### config.mk
export PLATFORM = asap7
export DESIGN_NAME = imem_fetch_unit
export DESIGN_NICKNAME = d
export VERILOG_FILES = /design/src/rtl/fetch_pkg.sv /design/src/rtl/fetch_fifo.sv /design/src/rtl/imem_fetch_unit.sv
export SDC_FILE = /design/constraint.sdc
export NUM_CORES = 1
export LEC_CHECK = 0
export BUFFER_PORTS_ARGS = -buffer_cell BUFx3_ASAP7_75t_R
export CAP_MARGIN = 25
export CORE_ASPECT_RATIO = 1.2
export CORE_UTILIZATION = 30
export CORNER = BC
export DETAILED_ROUTE_END_ITERATION = 7
export GPL_TIMING_DRIVEN = 0
export SETUP_SLACK_MARGIN = 2.0
export SYNTH_ARGS = -nofsm -noshare
export SYNTH_HDL_FRONTEND = slang
export SYNTH_HIERARCHICAL = 1
export SYNTH_MINIMUM_KEEP_SIZE = 0
export SYNTH_SLANG_ARGS = --single-unit
### constraint.sdc
# times in ps, capacitances in fF
create_clock -name clk -period 430 [get_ports clk]
set_input_delay 0 -clock clk [delete_from_list [all_inputs] [get_ports clk]]
set_output_delay 0 -clock clk [all_outputs]
set_load 0.5 [all_outputs]
### src/rtl/fetch_pkg.sv
// -----------------------------------------------------------------------------
// fetch_pkg
// Shared types and constants for the instruction fetch unit.
//   fetch_state_e    : fetch FSM states (IDLE, WAIT, DISCARD)
//   PC_STEP          : byte increment between consecutive instruction words
//   DEFAULT_RESET_PC : default fetch PC after reset
//   fetch_entry_t    : one buffered instruction together with its PC
// -----------------------------------------------------------------------------
package fetch_pkg;

  typedef enum logic [1:0] {
    IDLE    = 2'd0,
    WAIT    = 2'd1,
    DISCARD = 2'd2
  } fetch_state_e;

  localparam logic [31:0] PC_STEP          = 32'd4;
  localparam logic [31:0] DEFAULT_RESET_PC = 32'h0000_0000;

  typedef struct packed {
    logic [31:0] pc;
    logic [31:0] instr;
  } fetch_entry_t;

endpackage

### src/rtl/fetch_fifo.sv
// -----------------------------------------------------------------------------
// fetch_fifo
// Synchronous first-word-fallthrough FIFO holding fetched {pc, instr} entries.
// Ports:
//   clk      : clock, all state changes on posedge
//   reset    : synchronous active-low reset
//   push_i   : write data_i this cycle
//   pop_i    : drop the head entry this cycle (ignored when empty)
//   flush_i  : empty the FIFO; wins over push and pop
//   data_i   : entry to write
//   data_o   : head entry (all zeros while empty)
//   count_o  : number of stored entries (0..DEPTH)
//   full_o   : count_o == DEPTH
//   empty_o  : count_o == 0
// DEPTH must be a power of two, at least 2, so the pointers wrap naturally.
// -----------------------------------------------------------------------------
module fetch_fifo
  import fetch_pkg::*;
#(
  parameter int DEPTH = 4
) (
  input  logic                   clk,
  input  logic                   reset,
  input  logic                   push_i,
  input  logic                   pop_i,
  input  logic                   flush_i,
  input  fetch_entry_t           data_i,
  output fetch_entry_t           data_o,
  output logic [$clog2(DEPTH):0] count_o,
  output logic                   full_o,
  output logic                   empty_o
);

  localparam int PW = $clog2(DEPTH);
  localparam int CW = PW + 1;

  fetch_entry_t  mem_q [DEPTH];
  logic [PW-1:0] wrPtr_q, wrPtr_d;
  logic [PW-1:0] rdPtr_q, rdPtr_d;
  logic [CW-1:0] count_q, count_d;
  logic          pushFire;
  logic          popFire;

  assign empty_o = (count_q == '0);
  assign full_o  = (count_q == CW'(DEPTH));
  assign count_o = count_q;
  // Gating the head keeps the outputs at zero when nothing valid is stored.
  assign data_o  = empty_o ? '0 : mem_q[rdPtr_q];

  // Next-state for pointers and occupancy; a push into a full FIFO is only
  // allowed when a pop frees the head in the same cycle.
  always_comb begin
    popFire  = pop_i & ~empty_o;
    pushFire = push_i & (~full_o | popFire);
    wrPtr_d  = wrPtr_q;
    rdPtr_d  = rdPtr_q;
    count_d  = count_q;
    if (flush_i) begin
      wrPtr_d = '0;
      rdPtr_d = '0;
      count_d = '0;
    end else begin
      if (pushFire) wrPtr_d = wrPtr_q + PW'(1);
      if (popFire)  rdPtr_d = rdPtr_q + PW'(1);
      case ({pushFire, popFire})
        2'b10:   count_d = count_q + CW'(1);
        2'b01:   count_d = count_q - CW'(1);
        default: count_d = count_q;
      endcase
    end
  end

  // Pointer and occupancy registers.
  always_ff @(posedge clk) begin
    if (!reset) begin
      wrPtr_q <= '0;
      rdPtr_q <= '0;
      count_q <= '0;
    end else begin
      wrPtr_q <= wrPtr_d;
      rdPtr_q <= rdPtr_d;
      count_q <= count_d;
    end
  end

  // Entry storage; contents need no reset because the head is gated by empty.
  always_ff @(posedge clk) begin
    if (pushFire && !flush_i) begin
      mem_q[wrPtr_q] <= data_i;
    end
  end

endmodule

### src/rtl/imem_fetch_unit.sv
// -----------------------------------------------------------------------------
// imem_fetch_unit
// Instruction fetch stage: owns the fetch PC, issues one-outstanding reads to
// instruction memory and buffers returned words for the core.
// Ports:
//   clk, reset         : clock and synchronous active-low reset
//   mem_req, mem_addr  : memory read request and word-aligned address
//   mem_ack, mem_rdata : one-cycle acknowledge with the returned word
//   inst_valid/data/pc : head of the instruction buffer towards the core
//   inst_ready         : core consumes the head entry
//   redirect(_pc)      : flush the buffer and restart fetch at a new PC
//   perf_fetched       : (FETCH_PERF_EN only) words pushed into the buffer
//   perf_discarded     : (FETCH_PERF_EN only) returned words thrown away
// Build option: define FETCH_PERF_EN to add the saturating perf counters.
// -----------------------------------------------------------------------------
module imem_fetch_unit
  import fetch_pkg::*;
#(
  parameter int          DEPTH    = 4,
  parameter logic [31:0] RESET_PC = DEFAULT_RESET_PC
) (
  input  logic        clk,
  input  logic        reset,
  output logic        mem_req,
  output logic [31:0] mem_addr,
  input  logic        mem_ack,
  input  logic [31:0] mem_rdata,
  output logic        inst_valid,
  output logic [31:0] inst_data,
  output logic [31:0] inst_pc,
  input  logic        inst_ready,
  input  logic        redirect,
  input  logic [31:0] redirect_pc
`ifdef FETCH_PERF_EN
  ,
  output logic [31:0] perf_fetched,
  output logic [15:0] perf_discarded
`endif
);

  localparam int CW = $clog2(DEPTH) + 1;
  localparam logic [CW-1:0] LastFreeCount = CW'(DEPTH - 1);

  fetch_state_e  state_q;
  logic [31:0]   fpc_q;
  logic          memReq_q;
  logic [31:0]   memAddr_q;

  logic          pushFire;
  logic          popFire;
  logic          keepFetching;
  logic [31:0]   redirectAligned;
  logic [CW-1:0] fifoCount;
  logic          fifoFull;
  logic          fifoEmpty;
  fetch_entry_t  fifoHead;
  fetch_entry_t  fifoIn;
  logic          unusedPcBits;

  assign unusedPcBits    = ^redirect_pc[1:0];
  assign redirectAligned = {redirect_pc[31:2], 2'b00};

  // Buffer handshake. A redirect empties the buffer, so a word returning in
  // the same cycle is never pushed.
  always_comb begin
    pushFire     = (state_q == WAIT) & mem_ack & ~redirect;
    popFire      = ~fifoEmpty & inst_ready;
    fifoIn.pc    = fpc_q;
    fifoIn.instr = mem_rdata;
    // With this request retiring, outstanding drops to zero, so the next
    // request is legal whenever the post-push occupancy stays below DEPTH.
    keepFetching = popFire | (fifoCount < LastFreeCount);
  end

  fetch_fifo #(
    .DEPTH (DEPTH)
  ) u_fifo (
    .clk     (clk),
    .reset   (reset),
    .push_i  (pushFire),
    .pop_i   (popFire),
    .flush_i (redirect),
    .data_i  (fifoIn),
    .data_o  (fifoHead),
    .count_o (fifoCount),
    .full_o  (fifoFull),
    .empty_o (fifoEmpty)
  );

  // Fetch FSM with registered memory request outputs. fpc tracks the address
  // of the outstanding request in WAIT and the next address otherwise.
  always_ff @(posedge clk) begin
    if (!reset) begin
      state_q   <= IDLE;
      fpc_q     <= RESET_PC;
      memReq_q  <= 1'b0;
      memAddr_q <= RESET_PC;
    end else begin
      case (state_q)
        IDLE: begin
          if (redirect) begin
            fpc_q <= redirectAligned;
          end else if (!fifoFull) begin
            state_q   <= WAIT;
            memReq_q  <= 1'b1;
            memAddr_q <= fpc_q;
          end
        end
        WAIT: begin
          if (redirect) begin
            fpc_q <= redirectAligned;
            if (mem_ack) begin
              state_q  <= IDLE;
              memReq_q <= 1'b0;
            end else begin
              state_q <= DISCARD;
            end
          end else if (mem_ack) begin
            fpc_q <= fpc_q + PC_STEP;
            if (keepFetching) begin
              memAddr_q <= fpc_q + PC_STEP;
            end else begin
              state_q  <= IDLE;
              memReq_q <= 1'b0;
            end
          end
        end
        DISCARD: begin
          if (redirect) fpc_q <= redirectAligned;
          if (mem_ack) begin
            state_q  <= IDLE;
            memReq_q <= 1'b0;
          end
        end
        default: begin
          state_q  <= IDLE;
          memReq_q <= 1'b0;
        end
      endcase
    end
  end

  assign mem_req    = memReq_q;
  assign mem_addr   = memAddr_q;
  assign inst_valid = ~fifoEmpty;
  assign inst_data  = fifoHead.instr;
  assign inst_pc    = fifoHead.pc;

`ifdef FETCH_PERF_EN
  logic        dropFire;
  logic [31:0] perfFetched_q;
  logic [15:0] perfDiscarded_q;

  assign dropFire = mem_ack & ((state_q == DISCARD) | ((state_q == WAIT) & redirect));

  // Saturating event counters.
  always_ff @(posedge clk) begin
    if (!reset) begin
      perfFetched_q   <= '0;
      perfDiscarded_q <= '0;
    end else begin
      if (pushFire && (perfFetched_q != '1))   perfFetched_q   <= perfFetched_q + 32'd1;
      if (dropFire && (perfDiscarded_q != '1)) perfDiscarded_q <= perfDiscarded_q + 16'd1;
    end
  end

  assign perf_fetched   = perfFetched_q;
  assign perf_discarded = perfDiscarded_q;
`endif

endmodule

==> summary.md, run 1 <==
| Metric | Value |
|---|---|
| Register-to-register path setup slack | 101 ps |
| Number of port buffers | 162 |
| Post-synthesis instance total | 2,080 |
| Worst clock skew | 7.03 ps |
| Ratio of cells with drive above 1 in the final layout | 0.482 |
| Async S/R FF share, synth | 0 |
| Clock latency reported for the late side of the worst-skew pair | 70 ps |
| Final net count | 2,665 |
| Total of max-cap violations | 0 |
| Vias/cell | 7.38 |
| Number of synthesis warnings | 33 |
| Combined global-route utilization of all metal layers | 0.0897 |
| CTS tree | built |
| RSZ-0062 raised after global routing | false |
| Clock Sink Count | 328 |
| Type of element capturing the critical path | register |
| Distinct cells, synth | 34 |
| Reg-to-reg startpoint | state_q[1] |
| Initial cell density of the core | 0.304 |
| Detailed-route wire length per cell | 2.56 µm |
| Critical path capture point | u_fifo/mem_q[1][25] |
| Cell leakage power | 212 nW |
| Setup TNS | 0 ps |
| Fin crit period | 329 ps |
| Startpoint of the worst setup timing path | state_q[1] |
| Final setup violation count | 0 |
| Post-CTS clock slew at the launch and capture registers of the worst setup and hold paths | 16 ps |
| Ratio of total power to cell area | 8950 nW/µm² |
| Largest driver fanout on the critical path | 10 |
| Tcrit/Tclk final | 0.765 |
| Startpoint types | register |
| Die Y-Extent | 33.7 µm |
| Placed cell count | 2,542 |
| Total DRC errors in the routed layout | 0 |
| Die area | 955 µm² |
| Power consumption | 2.73 mW |
| DIE WIDTH | 28.4 µm |
| Layout overhead on the synthesized area | 21.7% |
| Half-perimeter wire length after placement | 5.34 mm |
| Wire length of the first global-routing pass | 10.9 mm |
| Post-synthesis area per instance | 0.120 µm² |
| Critical path data required time | 488 ps |
| Predominant post-synthesis flop cell | DFFHQNx1_ASAP7_75t_R |
| Vias in the first global route | 19,400 |
| Cells on worst reg2reg path | 12 |
| Number of DRC markers after the initial detailed-route iteration | 416 |
| Upper clock frequency limit | 3.04 GHz |
| Category of the critical setup timing path | reg -> reg |
| Final Hold Violating Endpoints | 0 |
| Depth of the worst hold-timing path | 7 |
| Final WL | 7.43 mm |
| Placer Congestion | 0.611 |
| Mapped cell area | 251 µm² |
| TritonCTS Buffers | 19 |
| Critical path arrival | 386 ps |
| Relative slew slack | 0.758 |
| Root buf cell | BUFx8_ASAP7_75t_R |
| Max clock buf depth | 3 |
| Pin count of the biggest net entering global routing | 24 |
| H-tree lvl count | 1 |
| Final slew viol count | 0 |
| Resized Gates After CTS | 0 |
| Residual antenna-violating net count after detailed routing | 0 |
| Number of cells in the finished layout apart from fillers | 2,896 |
| Placeable core region | 825 µm² |
| Worst flop-to-flop path endpoint | u_fifo/mem_q[1][25] |
| Worst Tran Pin Value | 77.3 ps |
| Worst ir drop on vdd | 5.16 mV |
| Standard-cell row count | 116 |
| Number of I/O pins | 167 |
| Length of the first detailed-routing pass in iterations | 5 |
| Run status | finished clean |
| Remaining global-route overflow | 0 |
| Sequential element share of the synthesized area | 0.382 |
| Flop and latch count out of synthesis | 328 |
| Vias after detailed routing | 21,400 |
| Class of the most critical hold timing path | in -> reg |
| Antenna diode count | 0 |
==> report_power, final <==
group / total [mW] / internal (mW) / switching (mW)
combinational: 0.485 / 0.281 / 0.204
sequential: 1.34 / 1.28 / 0.0579
clock: 0.907 / 0.487 / 0.420
==> cell usage after synthesis, types with 4 or more instances <==
cell                  number  share of area
BUFx6f_ASAP7_75t_R        24          0.014
OR4x1_ASAP7_75t_R         96          0.039
NOR2x1_ASAP7_75t_R         7         0.0024
NAND2x1_ASAP7_75t_R      142          0.050
AO221x1_ASAP7_75t_R       17         0.0099
AND4x1_ASAP7_75t_R       196          0.080
AO21x1_ASAP7_75t_R       104          0.036
AO32x1_ASAP7_75t_R         5         0.0023
AND3x1_ASAP7_75t_R        24         0.0084
XNOR2x2_ASAP7_75t_R        9         0.0058
AOI211x1_ASAP7_75t_R       4         0.0028
AO21x2_ASAP7_75t_R       116          0.047
BUFx3_ASAP7_75t_R         20         0.0070
AND2x2_ASAP7_75t_R        32          0.011
DFFHQNx1_ASAP7_75t_R     328           0.38
OA211x2_ASAP7_75t_R      158          0.074
OAI21x1_ASAP7_75t_R       23          0.011
OR2x2_ASAP7_75t_R         13         0.0045
BUFx2_ASAP7_75t_R        165          0.048
OR5x1_ASAP7_75t_R          4         0.0019
OA21x2_ASAP7_75t_R       198          0.081
OR3x1_ASAP7_75t_R         32          0.011
INVx1_ASAP7_75t_R        340          0.059
AOI21x1_ASAP7_75t_R       11         0.0051
==> cell families (layout without fill, tap and decap cells) <==
logic type | after synthesis | in the layout | synth area share
DFF | 328 | 328 | 0.382
AOI/OAI and AO/OA | 642 | 642 | 0.273
and+or+nand+nor | 550 | 550 | 0.210
other | 1 | 10 | 0.000175
buffers and inverters | 549 | 1065 | 0.128
xor gates and xnor gates | 10 | 10 | 0.00640
==> how the worst min path moves through the flow <==
stage	startpoint	endpoint	slack [ps]
after floorplan	redirect_pc[30]	fpc_q[30]	8
after global placement	redirect_pc[30]	fpc_q[30]	21
after detailed placement	redirect_pc[30]	fpc_q[30]	21
after CTS	redirect_pc[19]	fpc_q[19]	0.2
after global routing	redirect_pc[19]	fpc_q[19]	2
final	redirect_pc[19]	fpc_q[19]	5
==> timing repair <==
| action | 4_1_cts | 5_1_grt |
|---|---|---|
| hold buffers | 324 | 0 |
| setup buffers | 0 | 0 |
| endpoints found under the hold margin | 196 | 0 |
==> registers in the layout, summed over array words and instances (netlist names), named ones only <==
| name | cells |
|---|---|
| u_fifo/mem_q | 256 |
| mem_addr | 30 |
| u_fifo/rdPtr_q | 2 |
| fpc_q | 30 |
| state_q | 2 |
| mem_req | 1 |
| u_fifo/count_o | 3 |
| u_fifo/wrPtr_q | 2 |
==> worst max-delay path: stages (launching register included) <==
cell,delay [ps]
DFFHQNx1_ASAP7_75t_R,36
BUFx2_ASAP7_75t_R,25
INVx1_ASAP7_75t_R,21
OR4x1_ASAP7_75t_R,36
INVx1_ASAP7_75t_R,22
INVx1_ASAP7_75t_R,22
AOI211x1_ASAP7_75t_R,37
BUFx6f_ASAP7_75t_R,29
BUFx6f_ASAP7_75t_R,19
AND4x1_ASAP7_75t_R,23
BUFx2_ASAP7_75t_R,14
AO21x1_ASAP7_75t_R,11
BUFx2_ASAP7_75t_R,13
==> final cells by class <==
| type | instances | area (µm²) |
|---|---|---|
| fill | 3939 | 520 |
| multi-input combinational | 1202 | 123 |
| sequential | 328 | 95.6 |
| timing repair buffer | 486 | 37.8 |
| buffer | 209 | 17.3 |
| inverter | 340 | 14.9 |
| tap | 291 | 8.49 |
| clock buffer | 28 | 7.45 |
| tie | 10 | 0.437 |
| clock inverter | 2 | 0.146 |
==> layer usage <==
layer	global-route usage	vias to the layer above	wire length [µm]
M1	-	8232	-
M2	0.216	11600	2900
M3	0.185	1428	3600
M4	0.0182	147	724
M5	0.0157	2	199
M6	0	0	1
M7	0	-	0
==> through the flow <==
step	area [µm²]	utilization	hold WS (ps)	worst slack, ps
3_3_place_gp	274	0.332	20.7	134
2_1_floorplan	251	-	7.82	174
6_report	305	0.369	4.98	101
5_1_grt	305	0.369	1.89	93.6
4_1_cts	305	0.369	0.226	108
3_5_place_dp	274	0.332	21.2	131
==> layout by cell type (no fill, tap or decap), types with 7 or more instances in the layout <==
master,synthesis,routed
AOI21x1_ASAP7_75t_R,11,11
BUFx2_ASAP7_75t_R,165,490
OAI21x1_ASAP7_75t_R,23,23
BUFx16f_ASAP7_75t_R,0,16
AO21x1_ASAP7_75t_R,104,104
DFFHQNx1_ASAP7_75t_R,328,328
NAND2x1_ASAP7_75t_R,142,142
OA21x2_ASAP7_75t_R,198,198
BUFx6f_ASAP7_75t_R,24,24
AND2x2_ASAP7_75t_R,32,32
OR2x2_ASAP7_75t_R,13,13
OR3x1_ASAP7_75t_R,32,32
OR4x1_ASAP7_75t_R,96,96
OA211x2_ASAP7_75t_R,158,158
AO21x2_ASAP7_75t_R,116,116
BUFx3_ASAP7_75t_R,20,182
INVx1_ASAP7_75t_R,340,340
TIELOx1_ASAP7_75t_R,1,10
AND3x1_ASAP7_75t_R,24,24
AO221x1_ASAP7_75t_R,17,17
NOR2x1_ASAP7_75t_R,7,7
AND4x1_ASAP7_75t_R,196,196
XNOR2x2_ASAP7_75t_R,9,9
(Power assumes the default switching activity.)
==> run 2: changes to the inputs <==
--- a/config.mk
+++ b/config.mk
@@ -5,6 +5,7 @@
 export SDC_FILE = /design/constraint.sdc
 export NUM_CORES = 1
 export LEC_CHECK = 0
+export ABC_AREA = 1
 export BUFFER_PORTS_ARGS = -buffer_cell BUFx3_ASAP7_75t_R
 export CAP_MARGIN = 25
 export CORE_ASPECT_RATIO = 1.2
==> constraint.sdc (replaced) <==
# times in ps, capacitances in fF
create_clock -name clk -period 290 [get_ports clk]
set_input_delay 0 -clock clk [delete_from_list [all_inputs] [get_ports clk]]
set_output_delay 0 -clock clk [all_outputs]
set_load 0.5 [all_outputs]
==> summary.md, run 2 <==
| Metric | Value |
|---|---|
| Mapped cell area | 246 µm² |
| Distinct cells, synth | 30 |
| Vias in the first global route | 17,300 |
| Final net count | 2,454 |
| Worst flop-to-flop path endpoint | u_fifo/mem_q[1][60] |
| Depth of the worst hold-timing path | 8 |
| Standard-cell row count | 115 |
| Worst slack at placement | -25.1 ps |
| Final WL | 6.19 mm |
| Total of max-cap violations | 0 |
| Slowest library cell on the worst path | DFFHQNx1_ASAP7_75t_R |
| Ratio of total power to cell area | 13,800 nW/µm² |
| Int Power | 3.07 mW |
| Die Y-Extent | 33.4 µm |
| Worst clock skew | 10.2 ps |
| Post-synthesis area per instance | 0.134 µm² |
| Vias/cell | 6.68 |
| Relative slew slack | 0.770 |
| Predominant post-synthesis flop cell | DFFHQNx1_ASAP7_75t_R |
| Remaining global-route overflow | 0 |
| Antenna diode count | 0 |
| Ratio of cells with drive above 1 in the final layout | 0.339 |
| Detailed-route wire length per cell | 2.31 µm |
| Post-synthesis instance total | 1,837 |
| Switching portion of total power | 0.269 |
| Initial cell density of the core | 0.304 |
| Multi-input combinational cell area | 129 µm² |
| Final WS setup | 12.5 ps |
| Upper clock frequency limit | 3.60 GHz |
| Pin count of the biggest net entering global routing | 24 |
| Clock network fraction of design power | 0.331 |
| Final setup violation count | 0 |
| Total DRC errors in the routed layout | 0 |
| Synth area leader | DFFHQNx1_ASAP7_75t_R |
| Worst hold path startpoint | mem_rdata[31] |
| Largest reg by FF count | u_fifo/mem_q |
| Wire length of the first global-routing pass | 9.47 mm |
| Number of I/O pins | 167 |
| Async S/R FF share, synth | 0 |
| Logic gate share of total power | 0.183 |
| Post-route design area | 304 µm² |
| Endpoint of the worst hold-timing path | u_fifo/mem_q[0][31] |
| Count leader, synth | AOI21x1_ASAP7_75t_R |
| Die area | 940 µm² |
| Reg-to-reg startpoint | u_fifo/count_o[1] |
| Main area contributors after synthesis | DFFHQNx1_ASAP7_75t_R 39%, AOI21x1_ASAP7_75t_R 19%, AO21x1_ASAP7_75t_R 11%, NOR2x1_ASAP7_75t_R 11%, BUFx12f_ASAP7_75t_R 3.0% |
| H-tree lvl count | 1 |
| Sequential share of power | 0.486 |
| Flop and latch count out of synthesis | 328 |
| Fin crit period | 278 ps |
| Critical path cell sequence | NAND2x2 > NOR2x2 > BUFx6f > INVx2 > AND2x2 > INVx1 > AOI21x1 > AND2x4 > NAND2x2 > BUFx12f > BUFx12f > NOR2x1 > AOI21x1 |
| Portion of synthesized cell area occupied by the leading cell type | 0.388 |
| P_sw | 1.13 mW |
| Number of synthesis warnings | 33 |
| Type of element capturing the critical path | register |
| RSZ-0062 raised after global routing | false |
| Placer Congestion | 0.579 |
| Register cell area after layout | 95.6 µm² |
| Dpl cell area | 269 µm² |
| Sequential element share of the synthesized area | 0.388 |
| Critical path arrival | 334 ps |
| Crit-path max cell delay | 49 ps |
| Half-perimeter wire length after placement | 4.58 mm |
| Residual antenna-violating net count after detailed routing | 0 |
| Run status | finished clean |
| Clock Sink Count | 328 |
| Startpoint types | register |
| Post-CTS clock slew at the launch and capture registers of the worst setup and hold paths | 17 ps |
| Worst ir drop on vdd | 7.41 mV |
| Class of the most critical hold timing path | in -> reg |
| Final slew viol count | 0 |
| Number of filler instances in the final layout | 3,797 |
| Cells on worst reg2reg path | 13 |
| Root buf cell | BUFx8_ASAP7_75t_R |
| Placeable core region | 810 µm² |
| Cell leakage power | 202 nW |
| Max clock buf depth | 3 |
| Clock latency reported for the late side of the worst-skew pair | 74 ps |
| CTS tree | built |
| Largest driver fanout on the critical path | 10 |
| Most common cell after layout, fill and taps aside | BUFx2_ASAP7_75t_R |
| Worst Tran Pin Value | 73.4 ps |
| Vias after detailed routing | 17,900 |
| Register-to-register path setup slack | 12 ps |
| Number of DRC markers after the initial detailed-route iteration | 313 |
| Max reg flops | 256 |
| Critical path data required time | 346 ps |
| Tcrit/Tclk final | 0.957 |
| DIE WIDTH | 28.2 µm |
| Number of port buffers | 162 |
| Top cell types by occurrence after synthesis | 405 x AOI21x1_ASAP7_75t_R, 328 x DFFHQNx1_ASAP7_75t_R, 322 x AO21x1_ASAP7_75t_R |
| Combined global-route utilization of all metal layers | 0.0787 |
| Category of the critical setup timing path | reg -> reg |
| Length of the first detailed-routing pass in iterations | 3 |
| Top library cells by usage in the layout, fill and taps aside | 426 x BUFx2_ASAP7_75t_R, 405 x AOI21x1_ASAP7_75t_R, 328 x DFFHQNx1_ASAP7_75t_R, 322 x AO21x1_ASAP7_75t_R, 305 x NOR2x1_ASAP7_75t_R |
| Layout overhead on the synthesized area | 23.4% |
| TritonCTS Buffers | 20 |
| Final Hold Violating Endpoints | 0 |
-- run 2: layout make-up --
class,instances,share of cell area
buffer,141,0.0571
clock buffer,30,0.0244
clock inverter,5,0.00422
inverter,100,0.0149
multi-input combinational,1267,0.424
sequential,328,0.315
tap,288,0.0276
tie,10,0.00144
timing repair buffer,517,0.132
-- run 2: routing by layer --
metal | wire [µm] | track usage | vias up
M1 | - | - | 7197
M2 | 2430 | 0.178 | 9885
M3 | 3220 | 0.174 | 737
M4 | 403 | 0.0131 | 113
M5 | 144 | 0.0134 | 0
M6 | 0 | 0 | 0
M7 | 0 | 0 | -
-- run 2: cell families after synthesis --
kind of cell    after synthesis  synth area share
flops                       328             0.388
compound gates              798             0.338
xor+xnor                     15           0.00988
simple gates                454             0.175
other cells                   1          0.000178
buf+inv                     241            0.0885
-- run 2: worst max-delay path, delay by kind of cell (launching register included) --
family	cells	cell delay (ps)
simple gates	6	98
flops	1	49
buf+inv	5	78
compound gates	2	23
-- run 2: stage by stage --
stage	cells	utilization	hold slack [ps]	total power, mW	TNS (ps)
3_3_place_gp	2296	0.333	16.8	2.75	-4577
2_1_floorplan	1846	-	0.689	2.61	0
6_report	2686	0.375	4.18	4.20	0
3_5_place_dp	2296	0.333	16.8	2.75	-5274
4_1_cts	2685	0.375	0.228	4.21	0
5_1_grt	2686	0.375	3.57	4.30	0
-- run 2: how the worst max path moves through the flow --
| stage | start | endpoint | slack, ps |
|---|---|---|---|
| final | u_fifo/count_o[1] | u_fifo/mem_q[1][60] | 12 |
| after global routing | u_fifo/count_o[1] | u_fifo/mem_q[1][60] | 2 |
| after CTS | u_fifo/count_o[1] | u_fifo/mem_q[1][56] | 5 |
| after detailed placement | u_fifo/count_o[0] | u_fifo/mem_q[3][59] | -25 |
| after global placement | u_fifo/count_o[0] | u_fifo/mem_q[2][57] | -23 |
| after floorplan | u_fifo/count_o[0] | u_fifo/mem_q[0][62] | 11 |
-- run 2: what timing repair did --
| item | 4_1_cts | 5_1_grt |
|---|---|---|
| hold buffers | 351 | 0 |
| setup buffers | 3 | 1 |
| endpoints found under the setup margin | 258 | 261 |
| endpoints found under the hold margin | 206 | 0 |
| gates resized for setup | 3 | 2 |
| pin swaps | 1 | 1 |
-- run 2: power groups by stage --
stage	sequential, mW	combinational [mW]	clock (mW)
after floorplan	2.09	0.519	0
after global placement	2.10	0.650	0
after detailed placement	2.10	0.654	0
after CTS	2.04	0.767	1.41
after global routing	2.05	0.800	1.45
final	2.04	0.766	1.39
==> run 3: changes to the inputs <==
==> constraint.sdc (replaced) <==
# times in ps, capacitances in fF
create_clock -name clk -period 290 [get_ports clk]
set_input_delay 0 -clock clk [delete_from_list [all_inputs] [get_ports clk]]
set_output_delay 0 -clock clk [all_outputs]
set_load 10 [all_outputs]
==> summary.md, run 3 (synthesized netlist as in run 2, its figures left out) <==
| Metric | Value |
|---|---|
| Run status | finished clean |
| Number of port buffers | 162 |
| Total DRC errors in the routed layout | 0 |
| Class of the most critical hold timing path | in -> reg |
| Worst clock skew | 8.57 ps |
| Ratio of cells with drive above 1 in the final layout | 0.337 |
| Final net count | 2,444 |
| Detailed-route wire length per cell | 2.32 µm |
| Antenna diode count | 0 |
| TritonCTS Buffers | 19 |
| Type of element capturing the critical path | register |
| Critical path cell sequence | NAND2x2 > NOR2x2 > BUFx5 > INVx3 > AND2x2 > INVx1 > AOI21x1 > AND2x4 > NAND2x2 > BUFx12f > BUFx6f > AOI21x1 > BUFx2 |
| Placeable core region | 810 µm² |
| DIE WIDTH | 28.2 µm |
| Clock Sink Count | 328 |
| Residual antenna-violating net count after detailed routing | 0 |
| RSZ-0062 raised after global routing | false |
| Wl on M2 | 2.38 mm |
| Setup TNS | 0 ps |
| Number of filler instances in the final layout | 3,862 |
| Reg-to-reg startpoint | u_fifo/count_o[0] |
| Root buf cell | BUFx8_ASAP7_75t_R |
| Placer Congestion | 0.579 |
| Initial cell density of the core | 0.304 |
| Remaining global-route overflow | 0 |
| Worst ir drop on vdd | 6.16 mV |
| Final slew viol count | 0 |
| Final WL | 6.20 mm |
| Critical path data required time | 350 ps |
| Vias after detailed routing | 17,900 |
| Post-CTS clock slew at the launch and capture registers of the worst setup and hold paths | 16 ps |
| Final setup violation count | 0 |
| Smallest hold slack | 4.69 ps |
| M4 Wirelength | 424 µm |
| Register-to-register path setup slack | 15 ps |
| Upper clock frequency limit | 3.63 GHz |
| Top library cells by usage in the layout, fill and taps aside | 414 x BUFx2_ASAP7_75t_R, 405 x AOI21x1_ASAP7_75t_R, 328 x DFFHQNx1_ASAP7_75t_R, 322 x AO21x1_ASAP7_75t_R, 305 x NOR2x1_ASAP7_75t_R |
| Wire length on M3 | 3.28 mm |
| Length of the first detailed-routing pass in iterations | 4 |
| Total of max-cap violations | 0 |
| Power consumption | 4.22 mW |
| Startpoint of the worst setup timing path | u_fifo/count_o[0] |
| Half-perimeter wire length after placement | 4.59 mm |
| Relative slew slack | 0.765 |
| Max clock buf depth | 3 |
| Utilization after layout | 0.373 |
| Layout overhead on the synthesized area | 22.8% |
| Cell leakage power | 201 nW |
| Uppermost routed layer | M5 |
| Critical path arrival | 335 ps |
| Largest reg by FF count | u_fifo/mem_q |
| Max reg flops | 256 |
| H-tree lvl count | 1 |
| Vias in the first global route | 17,300 |
| Category of the critical setup timing path | reg -> reg |
| Pin count of the biggest net entering global routing | 24 |
| Most common cell after layout, fill and taps aside | BUFx2_ASAP7_75t_R |
| Worst hold path startpoint | redirect_pc[6] |
| Vias/cell | 6.70 |
| Standard-cell row count | 115 |
| Startpoint types | register |
| Number of DRC markers after the initial detailed-route iteration | 293 |
| Wire length of the first global-routing pass | 9.45 mm |
| Ratio of total power to cell area | 13,900 nW/µm² |
| Die area | 940 µm² |
| Slowest library cell on the worst path | DFFHQNx1_ASAP7_75t_R |
| Fin crit period | 275 ps |
| Clock latency reported for the late side of the worst-skew pair | 72 ps |
| Number of I/O pins | 167 |
| Largest driver fanout on the critical path | 10 |
| Register cell area after layout | 95.6 µm² |
| Final Hold Violating Endpoints | 0 |
| Worst Tran Pin Value | 75.3 ps |
| Crit-path max cell delay | 45 ps |
| Combined global-route utilization of all metal layers | 0.0787 |
| Tcrit/Tclk final | 0.950 |
| CTS tree | built |
| Die Y-Extent | 33.4 µm |
| Multi-input combinational cell area | 129 µm² |
[run 3: cell types whose count changed in the layout (fill, tap and decap cells not counted)]
cell,delta
BUFx2_ASAP7_75t_R,-12
BUFx12_ASAP7_75t_R,+3
BUFx3_ASAP7_75t_R,+2
BUFx4f_ASAP7_75t_R,+2
BUFx16f_ASAP7_75t_R,-1
BUFx24_ASAP7_75t_R,-1
BUFx5_ASAP7_75t_R,+1
BUFx6f_ASAP7_75t_R,-1
CKINVDCx12_ASAP7_75t_R,-1
CKINVDCx16_ASAP7_75t_R,-1
CKINVDCx5p33_ASAP7_75t_R,-1
INVx2_ASAP7_75t_R,-1
INVx8_ASAP7_75t_R,+1
[run 3: routing by layer]
metal,GRT usage,vias to the layer above
M7,0,-
M6,0,0
M5,0.0115,0
M4,0.0133,108
M3,0.178,764
M2,0.175,9875
M1,-,7178
[run 3: worst max-delay path, delay by kind of cell, from the launching register on]
kind                   cells  cell delay, ps
buffers and inverters      6             101
AND/OR/NAND/NOR            5              84
flip-flops                 1              45
AO/OA/AOI/OAI              2              24
[run 3: report_power, final]
| group | leakage, nW | internal (mW) | switching (mW) |
|---|---|---|---|
| Clock | 7.42 | 0.713 | 0.625 |
| Combinational | 149 | 0.413 | 0.425 |
| Sequential | 44.5 | 1.93 | 0.113 |
| Total | 201 | 3.05 | 1.16 |
[run 3: final timing paths]
check	endpoint	depth (start not counted)
worst max register to register	u_fifo/mem_q[1][3]	13
worst min-delay path	fpc_q[6]	7
worst max-delay path	u_fifo/mem_q[1][3]	13
worst min register to register	u_fifo/mem_q[3][2]	1
[run 3: per-stage QoR]
| step | cell area, µm² | std cells | setup WS (ps) |
|---|---|---|---|
| after floorplan | 247 | 1846 | 5.08 |
| after CTS | 302 | 2675 | 2.67 |
| after global routing | 302 | 2676 | 2.92 |
| final | 302 | 2676 | 14.6 |
| after global placement | 269 | 2296 | -8.03 |
| after detailed placement | 269 | 2296 | -10.3 |
[run 3: final cells by class]
class / instances / area share
tie: 10 / 0.00145
clock buffer: 32 / 0.0248
sequential: 328 / 0.316
multi-input combinational: 1267 / 0.426
clock inverter: 2 / 0.000723
buffer: 141 / 0.0574
timing repair buffer: 508 / 0.130
inverter: 100 / 0.0150
tap: 288 / 0.0278
[run 3: timing repair]
action / CTS / global route
pin swaps: 1 / 1
hold buffers: 341 / 0
resized for setup: 3 / 1
setup buffers: 4 / 1
endpoints found under the setup margin: 281 / 144
endpoints found under the hold margin: 203 / 0
cloned: 0 / 0
